File: config.mk
export PLATFORM = ihp-sg13g2
export DESIGN_NAME = tohost_responder
export DESIGN_NICKNAME = d
export VERILOG_FILES = /design/src/rtl/tohost_responder.sv
export SDC_FILE = /design/constraint.sdc
export NUM_CORES = 1
export LEC_CHECK = 0
export BUFFER_PORTS_ARGS = -buffer_cell sg13g2_buf_2
export CORE_MARGIN = 20
export CORE_UTILIZATION = 50
export CTS_CLUSTER_SIZE = 6
export DETAILED_ROUTE_END_ITERATION = 7
export GPL_ROUTABILITY_DRIVEN = 1
export PLACE_DENSITY = 0.76
export SLEW_MARGIN = 20
export SYNTH_ARGS = -nofsm -noshare
export SYNTH_HDL_FRONTEND = slang
export SYNTH_SLANG_ARGS = --single-unit
export TNS_END_PERCENT = 100
File: constraint.sdc
create_clock -name clk -period 2.05 [get_ports clk]
set_clock_uncertainty 0.1 [all_clocks]
set_input_delay 0.5125 -clock clk [delete_from_list [all_inputs] [get_ports clk]]
set_output_delay 0.5125 -clock clk [all_outputs]
set_load 0.01 [all_outputs]
File: src/rtl/tohost_responder.sv
// End-of-test TOHOST responder: latches the first riscv-tests result word,
// reports done/pass/fail_code, and runs a cycle watchdog while the test is live.
module tohost_responder #(
   parameter logic [31:0] TOHOST_ADDR    = 32'h8000_1000,
   parameter int unsigned TIMEOUT_CYCLES = 10000
) (
   input  logic        clk,
   input  logic        rst_n,
   input  logic        req_valid,
   output logic        req_ready,
   input  logic        req_we,
   input  logic [31:0] req_addr,
   input  logic [31:0] req_wdata,
   input  logic [3:0]  req_be,
   output logic        rsp_valid,
   input  logic        rsp_ready,
   output logic [31:0] rsp_rdata,
   output logic        rsp_err,
   output logic        done,
   output logic        pass,
   output logic [30:0] fail_code,
   output logic        timeout,
   output logic [31:0] cycle_cnt
);

   typedef enum logic [1:0] {
      ST_RUN,
      ST_PASS,
      ST_FAIL,
      ST_TIMEOUT
   } state_t;

   localparam logic [31:0] CNT_LAST = 32'(TIMEOUT_CYCLES - 1);
   localparam logic [31:0] CNT_MAX  = 32'hFFFF_FFFF;

   state_t      state_q;
   state_t      state_d;
   logic [31:0] tohost_q;
   logic [31:0] read_data;
   logic        accept;
   logic        hit;
   logic        sel_cycle;
   logic        tohost_wr;
   logic        result_wr;
   logic        tohost_load;
   logic        cnt_en;
   logic        unused_addr_lsb;

   // Byte offset within a word does not affect decode.
   assign unused_addr_lsb = ^req_addr[1:0];

   assign req_ready = !rsp_valid || rsp_ready;
   assign accept    = req_valid && req_ready;
   assign hit       = (req_addr[31:3] == TOHOST_ADDR[31:3]);
   assign sel_cycle = req_addr[2];
   assign tohost_wr = accept && req_we && hit && !sel_cycle && (req_be == 4'hF);
   assign result_wr = tohost_wr && req_wdata[0];

   // NOTE: every signal driven here gets a default first, so no latch can be inferred.
   always_comb begin
      state_d     = state_q;
      tohost_load = 1'b0;
      if (state_q == ST_RUN) begin
         tohost_load = tohost_wr;
         // A result write beats the watchdog in the same cycle.
         if (result_wr) begin
            state_d = (req_wdata == 32'h1) ? ST_PASS : ST_FAIL;
         end else if (cycle_cnt == CNT_LAST) begin
            state_d = ST_TIMEOUT;
         end
      end
   end

   // The counter stops on the edge that leaves RUN, so it reads the cycle of the result.
   assign cnt_en = (state_q == ST_RUN) && (state_d == ST_RUN) && (cycle_cnt != CNT_MAX);

   always_comb begin
      read_data = 32'h0;
      if (hit && !req_we) begin
         read_data = sel_cycle ? cycle_cnt : tohost_q;
      end
   end

   // NOTE: sequential state uses non-blocking assignments only; reset is sampled on the clock edge.
   always_ff @(posedge clk) begin
      if (!rst_n) begin
         state_q <= ST_RUN;
      end else begin
         state_q <= state_d;
      end
   end

   always_ff @(posedge clk) begin
      if (!rst_n) begin
         tohost_q  <= 32'h0;
         cycle_cnt <= 32'h0;
         done      <= 1'b0;
         pass      <= 1'b0;
         fail_code <= 31'h0;
         timeout   <= 1'b0;
      end else begin
         if (tohost_load) begin
            tohost_q <= req_wdata;
         end
         if (cnt_en) begin
            cycle_cnt <= cycle_cnt + 32'd1;
         end
         if (state_q == ST_RUN) begin
            done    <= (state_d != ST_RUN);
            pass    <= (state_d == ST_PASS);
            timeout <= (state_d == ST_TIMEOUT);
            if (state_d == ST_FAIL) begin
               fail_code <= req_wdata[31:1];
            end
         end
      end
   end

   // Response register only loads on accept, which keeps it stable while stalled.
   always_ff @(posedge clk) begin
      if (!rst_n) begin
         rsp_valid <= 1'b0;
         rsp_rdata <= 32'h0;
         rsp_err   <= 1'b0;
      end else if (accept) begin
         rsp_valid <= 1'b1;
         rsp_rdata <= read_data;
         rsp_err   <= !hit;
      end else if (rsp_ready) begin
         rsp_valid <= 1'b0;
      end
   end

endmodule

Word level (Yosys, flattened, before mapping)

Cells that the tools add are included.

Add/sub/neg operators: 1
Equal/unequal tests: 8
Mux-type cells: 9
Reductions and logical operators: 19

Operators with widths:

| operator                | count |
|---|---|
| $mux W32                | 2 |
| $add A32 B1 Y32 const B | 1 |
| $eq A32 B1 Y1 const B   | 1 |
| $eq A32 B14 Y1 const B  | 1 |
| $ne A32 B32 Y1 const B  | 1 |
| $eq A29 B29 Y1 const B  | 1 |
| $logic_and A1 B1 Y1     | 9 |
| $mux W2                 | 4 |
| $eq A2 B2 Y1 const B    | 2 |
| $eq A4 B4 Y1 const B    | 1 |
| $logic_not A1 Y1        | 4 |
| $logic_not A2 Y1        | 2 |
| $reduce_bool A2 Y1      | 2 |
| $mux W1                 | 3 |
| $eq A2 B1 Y1 const B    | 1 |
| $reduce_and A2 Y1       | 1 |
| $logic_or A1 B1 Y1      | 1 |

Register bits after elaboration: 134
Input port bits: 73
Output and inout port bits: 101

Depth between registers and ports, before layout

Gate-level depths: netlist of run 1.

Depth in word-level cells: 13
Depth in mapped cells: 9

Worst setup path before layout of run 1

Ideal clock, no wire load.

Path kind: in2reg
Start point: in req_addr[7]
End point: reg rsp_rdata[10]
Setup time: 0.122 ns
Arrival: 1.628 ns
Required time: 1.828 ns
Setup slack: 0.199 ns
Stages on the path: 9
Path buffers: 3
Cells stage by stage: nor4_1 nand4_1 nor4_1 buf_2 nor2b_1 buf_2 buf_8 a22oi_1 nor2_1

Longest elaborated chain between the ends: 3

RTL lines:

| what                 | RTL line | text |
|---|---|---|
| start, declared      | 12       | `input logic [31:0] req_addr,` |
| $eq A29 B29 Y1       | 54       | `assign hit = (req_addr[31:3] == TOHOST_ADDR[31:3]);` |
| $logic_and A1 B1 Y1  | 79       | `if (hit && !req_we) begin` |
| $mux W32             | 79       |  |
| end signal, assigned | 127      | `rsp_rdata <= read_data;` |
| end, declared        | 17       | `output logic [31:0] rsp_rdata,` |

Every way passes these cells.
A chain may end at the register's enable or synchronous reset.

Worst setup path in the final report of run 1

Start point: reg cycle_cnt[28]
End point: reg cycle_cnt[10]

Longest elaborated chain between the ends: 7
Elaborated cells between the ends (all ways): 8
Those cells by class: eq/ne: 2; mux: 3; reduce/logical: 3

RTL lines:

| what                   | RTL line | text |
|---|---|---|
| start, declared        | 23       | `output logic [31:0] cycle_cnt` |
| start signal, assigned | 106      | `cycle_cnt <= cycle_cnt + 32'd1;` |
| $eq A32 B14 Y1         | 68       | `end else if (cycle_cnt == CNT_LAST) begin` |
| $mux W2                | 68       |  |
| $mux W2                | 66       | `if (result_wr) begin` |
| $mux W2                | 63       | `if (state_q == ST_RUN) begin` |
| $logic_not A2 Y1       | 75       | `assign cnt_en = (state_q == ST_RUN) && (state_d == ST_RUN) && (cycle_cnt != CNT_MAX);` |
| $logic_and A1 B1 Y1    | 75       |  |
| $logic_and A1 B1 Y1 *  | 75       |  |

Mark *: on every way between the ends. The rest lies on a longest branch, timed or not.

==> out/qor.txt, run 1 <==
vias per cell - 5.649
vias in the first global route - 6,675
post-synthesis compound-gate area fraction - 9.588%
final hold slack - 187.1 ps
Setup-failing EPs final - 0
max-slew violations - 0
IO Port Bufs - 171
worst-path cell chain - nor4_1 > nand3_1 > or4_1 > o21ai_1 > buf_2 > nor4_1 > mux2_1
FF-to-FF Start - cycle_cnt[28]
crit path time final - 1795 ps
Chip Height - 198.7 um
yosys warns - 1
Hold Crit Start - fail_code[25]
Setup Crit Path Kind - reg -> reg
Post-Route WL - 30,990 um
Top Ports - 174
area delta synth->final - 34.58%
crit share post-route - 87.54%
Mapped Cells - 750
clk buf depth - 3
Starting Density - 51.29%
total power draw - 7.035 mW
Critical Path Sink Type - flop
Slowest cell on crit path - o21ai_1
register area share after synthesis - 52.14%
Worst Hold Class - reg -> reg
Cell Area, Synth - 12,590 um2
Min-Delay Path Depth - 2
Overflow after GRT - 0
post-CTS setup buffers - 0
routability cong. - 0.5489
max-fanout violation count - 1
Root Driver - buf_8
Startpoint Class - flop
Antenna Nets Post-Route - 0
cell repeated most along the worst path - nor4_1
area of the core - 24,550 um2
post-synthesis xor/xnor area fraction - 0.1153%
Die Area - 39,480 um2
first-pass GRT wire length - 46,640 um
cells on worst reg2reg path - 7
main combinational cell family by area after synthesis - simple AND/OR/NAND/NOR gates
simple-gate share of the synthesized area - 24.44%
CTS buffer count - 49
cts repair resizes - 0
Clk Latency, worst-skew pair - 370 ps
CTS tree - built
clk sinks - 134
wire per inst - 26.85 um
Layout Nets - 1,223
CP required - 2210 ps
fillers - 1,190
Diodes inserted - 0
largest net degree at the start of global routing - 17
share of cells above drive strength 1 - 22.01%
Post-Place Cells - 1,099
peak supply drop - 8853 uV
CP arrival - 1950 ps
Final Hold Viols - 0
hpwl dp - 24,880 um
CTS Hold Buffers Added - 0
Clock Pin Slew Worst Setup and Hold Paths - 20 ps
register-to-register setup slack - 260 ps
Die W - 198.7 um
post-route setup TNS - 0 ps
DRC violations left - 0
failing checks - max-fanout violations
initial antenna violation count - 0
H-tree levels - 5
status - finished with violations
Hold Path Sink - fail_code[25]
relative slew slack - 86.54%
mux contribution to synthesized area - 7.796%
Yosys reg bits - 134
LEAKAGE - 582.3 nW
max cap viols - 0
crit path max fanout - 7
routed vias - 6,519
overall routing resource usage - 10.45%
Tap Cells - 0
Worst path max stage delay - 270 ps
synth unique cells - 32
Avg Cell Area, Syn - 16.79 um2
Rows - 41
most common cell after layout, fill and taps aside - buf_2
Final Instance Count excl. Fillers - 1,154
Fmax - 0.5572 GHz
DRT iter0 DRCs - 311
commonest non-fill, non-tap cells in the layout - 195 x buf_2, 134 x dfrbpq_1, 134 x tiehi, 85 x buf_1
PwrDens - 415.2 nW/um2
Least-Margin Pin Slew - 337.5 ps
RSZ-0062 raised after global routing - no
R2R Path End - cycle_cnt[10]
DR pass1 iterations - 5
-- through the flow --
step	instance area (um2)	worst slack, ps	util (%)
2_1_floorplan	13560	199.4	-
3_3_place_gp	15410	39.06	62.77
3_5_place_dp	15410	-16.44	62.77
4_1_cts	16950	231.2	69.03
5_1_grt	16950	110.9	69.03
6_report	16950	255.4	69.03
-- layout make-up --
class	count	area (um2)	area share (%)
Clock inverter	6	32.66	0.1927
Inverter	20	108.9	0.6424
Tie cell	134	972.5	5.739
Timing Repair Buffer	286	2482	14.65
Sequential cell	134	6565	38.74
Clock buffer	49	1504	8.876
Multi-Input combinational cell	525	5282	31.17
-- worst max path at each step --
stage	to	startpoint	depth (start not counted)	slack, ps
2_1_floorplan	rsp_rdata[10]	req_addr[7]	9	200
3_3_place_gp	fail_code[3]	req_addr[7]	9	40
3_5_place_dp	fail_code[26]	req_addr[7]	9	-20
4_1_cts	cycle_cnt[11]	cycle_cnt[28]	7	230
5_1_grt	cycle_cnt[24]	cycle_cnt[6]	6	110
6_report	cycle_cnt[10]	cycle_cnt[28]	7	260
-- synthesized netlist by cell type (all sizes together) --
cell type,instances,area share [%]
a22oi,32,2.8
nand3,81,5.8
or3,6,0.61
nor2b,1,0.072
tiehi,1,0.058
and2,23,1.7
nand2b,4,0.33
buf,70,5.0
a21o,5,0.50
nor4,32,2.9
xnor2,1,0.12
a21oi,44,3.2
nor2,70,4.0
nand4,18,1.6
a221oi,3,0.35
or4,3,0.35
nand3b,3,0.30
inv,20,0.86
dfrbpq,134,52
or2,1,0.086
nand2,81,4.7
o21ai,39,2.8
mux2,54,7.8
and3,2,0.20
and4,7,0.81
nor3,15,1.1
-- flip-flops by register name (all words and copies together), names as in the netlist --
register and count:
timeout 1, fail_code 31, rsp_err 1, done 1, state_q 2, pass 1, rsp_rdata 32, rsp_valid 1
cycle_cnt 32, tohost_q 32
-- power breakdown --
group,internal [mW],switching [mW]
clock,2.32,0.947
combinational,0.0809,0.135
sequential,3.55,0.00243
-- logic make-up (layout without fill, tap and decap cells) --
| logic type | Yosys count | count (layout) |
|---|---|---|
| xor gates and xnor gates | 1 | 1 |
| buffers and inverters | 90 | 361 |
| and+or+nand+nor | 347 | 347 |
| other | 1 | 134 |
| AOI/OAI and AO/OA | 123 | 123 |
| muxes | 54 | 54 |
| DFF | 134 | 134 |
-- layer usage --
layer	routed length, um	GRT usage (%)	vias to the layer above	share of wire [%]
Metal2	16230	26.17	2922	52
Metal3	13700	16.63	156	44
Metal4	1024	0.09077	2	3.3
Metal5	33	0	-	0.11
Metal1	-	-	3439	-
-- critical path, delay by kind of cell (launching register included) --
| family | cells | cell delay [ps] |
|---|---|---|
| AND/OR/NAND/NOR | 4 | 750 |
| AO/OA/AOI/OAI | 1 | 270 |
| multiplexers | 1 | 140 |
| buffers and inverters | 1 | 200 |
| flip-flops | 1 | 220 |
Power figures use the tool's default switching activity.
==> run 2: changes to the inputs <==
- CTS_BUF_LIST: not set -> sg13g2_buf_2
- PLACE_DENSITY: 0.76 -> 0.79
- clock period: 2.05 -> 1.5 ns (I/O delays scaled with it)
==> out/qor.txt, run 2 (synthesized netlist as in run 1, its figures left out) <==
Post-Place Cells - 1,203
vias per cell - 5.454
crit path time final - 1542 ps
largest net degree at the start of global routing - 17
Fmax - 0.6485 GHz
LEAKAGE - 539.2 nW
Post-Route WL - 32,400 um
routability cong. - 0.6039
Tap Cells - 0
hpwl dp - 26,080 um
Setup WS pre-CTS - -452.3 ps
CTS buffer count - 49
register-to-register setup slack - -40 ps
Layout Nets - 1,349
Diodes inserted - 0
peak supply drop - 4927 uV
Critical Path Sink Type - flop
Least-Margin Pin Slew - 286.2 ps
PwrDens - 384.0 nW/um2
Setup Crit Path Kind - reg -> reg
clk sinks - 134
DRT iter0 DRCs - 433
Overflow after GRT - 0
Metal2 wire length - 16,890 um
vias in the first global route - 7,109
post-route setup TNS - -255.0 ps
CTS tree - built
wire per inst - 25.29 um
R2R Path End - cycle_cnt[0]
area delta synth->final - 39.55%
Final Instance Count excl. Fillers - 1,281
Root Driver - buf_2
Logic pwr share - 4.9%
Worst Hold Class - in -> reg
Min-Delay Path Depth - 4
area of the core - 24,550 um2
max-slew violations - 0
share of cells above drive strength 1 - 27.32%
Metal3 WL - 14,620 um
first-pass GRT wire length - 47,880 um
Sw Pwr - 1.130 mW
status - finished with violations
Clock power frac - 23.6%
relative slew slack - 88.59%
max cap viols - 0
Hold Crit Start - req_wdata[19]
DR pass1 iterations - 4
Top Ports - 174
Rows - 41
crit path max fanout - 6
Final Hold Viols - 0
Int Pwr - 5.618 mW
Starting Density - 51.29%
RSZ-0062 raised after global routing - yes
Hold Path Sink - fail_code[18]
crit share post-route - 102.8%
routed vias - 6,987
Metal4 wire length - 882 um
overall routing resource usage - 10.64%
fillers - 1,155
Chip Height - 198.7 um
Setup-failing EPs final - 13
Die Area - 39,480 um2
H-tree levels - 5
Die W - 198.7 um
IO Port Bufs - 171
commonest non-fill, non-tap cells in the layout - 269 x buf_2, 160 x buf_1, 134 x tiehi, 120 x dfrbpq_1, 81 x nand3_1
Startpoint Class - flop
most common cell after layout, fill and taps aside - buf_2
cells on worst reg2reg path - 10
Clk Latency, worst-skew pair - 450 ps
max-fanout violation count - 1
Clock Pin Slew Worst Setup and Hold Paths - 60 ps
failing checks - max-fanout violations, negative setup slack
CP required - 1720 ps
initial antenna violation count - 0
power share of the sequential group - 71.4%
DRC violations left - 0
FF-to-FF Start - cycle_cnt[10]
CP arrival - 1760 ps
Switching Share - 16.74%
largest registers - cycle_cnt: 32 flops, rsp_rdata: 32 flops, tohost_q: 32 flops
Antenna Nets Post-Route - 0
clk buf depth - 3
fin worst setup slack - -41.93 ps
## run 2: changes by cell type in the layout (fill, tap and decap cells not counted), moves of 17 or more
cell	change
nor4_2	+17
buf_8	-17
buf_1	+75
buf_2	+74
nor4_1	-17
## run 2: worst max-delay path by stage
stage                        from       endpoint  slack [ps]  cells after the start
finish              cycle_cnt[10]   cycle_cnt[0]         -40                     10
global route        cycle_cnt[10]   cycle_cnt[0]        -120                     10
CTS                 cycle_cnt[10]  cycle_cnt[10]         -20                      9
detailed placement    req_addr[7]  rsp_rdata[31]        -450                     11
global placement      req_addr[7]  rsp_rdata[28]        -410                     11
floorplan             req_addr[8]  rsp_rdata[21]        -110                      9
## run 2: metrics by stage
| step | utilization, % | cell area (um2) | hold WS (ps) | total power [mW] |
|---|---|---|---|---|
| 2_1_floorplan | - | 13760 | 177.4 | 5.055 |
| 3_5_place_dp | 67.33 | 16530 | 180.2 | 5.210 |
| 5_1_grt | 71.58 | 17570 | 39.33 | 6.939 |
| 4_1_cts | 69.66 | 17100 | 67.62 | 6.718 |
| 3_3_place_gp | 67.33 | 16530 | 174.5 | 5.203 |
| 6_report | 71.58 | 17570 | 85.32 | 6.749 |
## run 2: timing repair
action / in CTS / in global routing
setup buffers: 9 / 17
resized for setup: 8 / 62
endpoints found under the hold margin: 0 / 0
hold buffers: 0 / 0
pin swaps: 13 / 41
setup endpoints to repair: 34 / 116
## run 2: critical path: stages, from the launching register on
cell	delay (ps)
dfrbpq_2	210
buf_2	80
and3_1	140
nand4_1	240
nor2_1	110
a221oi_1	170
buf_2	140
buf_1	70
buf_1	60
nand3_1	40
a21oi_1	60
## run 2: final cells by class
cell class	count	area [um2]	area share, %
Timing Repair Buffer	412	3874	22.04
Sequential cell	134	6590	37.50
Multi-Input combinational cell	525	5541	31.53
Clock buffer	50	453.6	2.581
Tie cell	134	972.5	5.534
Clock inverter	6	32.66	0.1859
Inverter	20	108.9	0.6195
## run 2: power by group through the flow
stage / clock network, mW / logic [mW] / registers (mW)
finish: 1.60 / 0.332 / 4.82
global route: 1.76 / 0.366 / 4.81
CTS: 1.58 / 0.314 / 4.82
detailed placement: 0 / 0.313 / 4.90
global placement: 0 / 0.305 / 4.90
floorplan: 0 / 0.155 / 4.90
## run 2: metal layers
metal / vias to the layer above / share of wire, % / GRT usage (%)
Metal4: 2 / 2.7 / 0.3064
Metal2: 3152 / 52 / 26.06
Metal1: 3694 / - / -
Metal3: 139 / 45 / 17.20
Metal5: - / 0.025 / 0
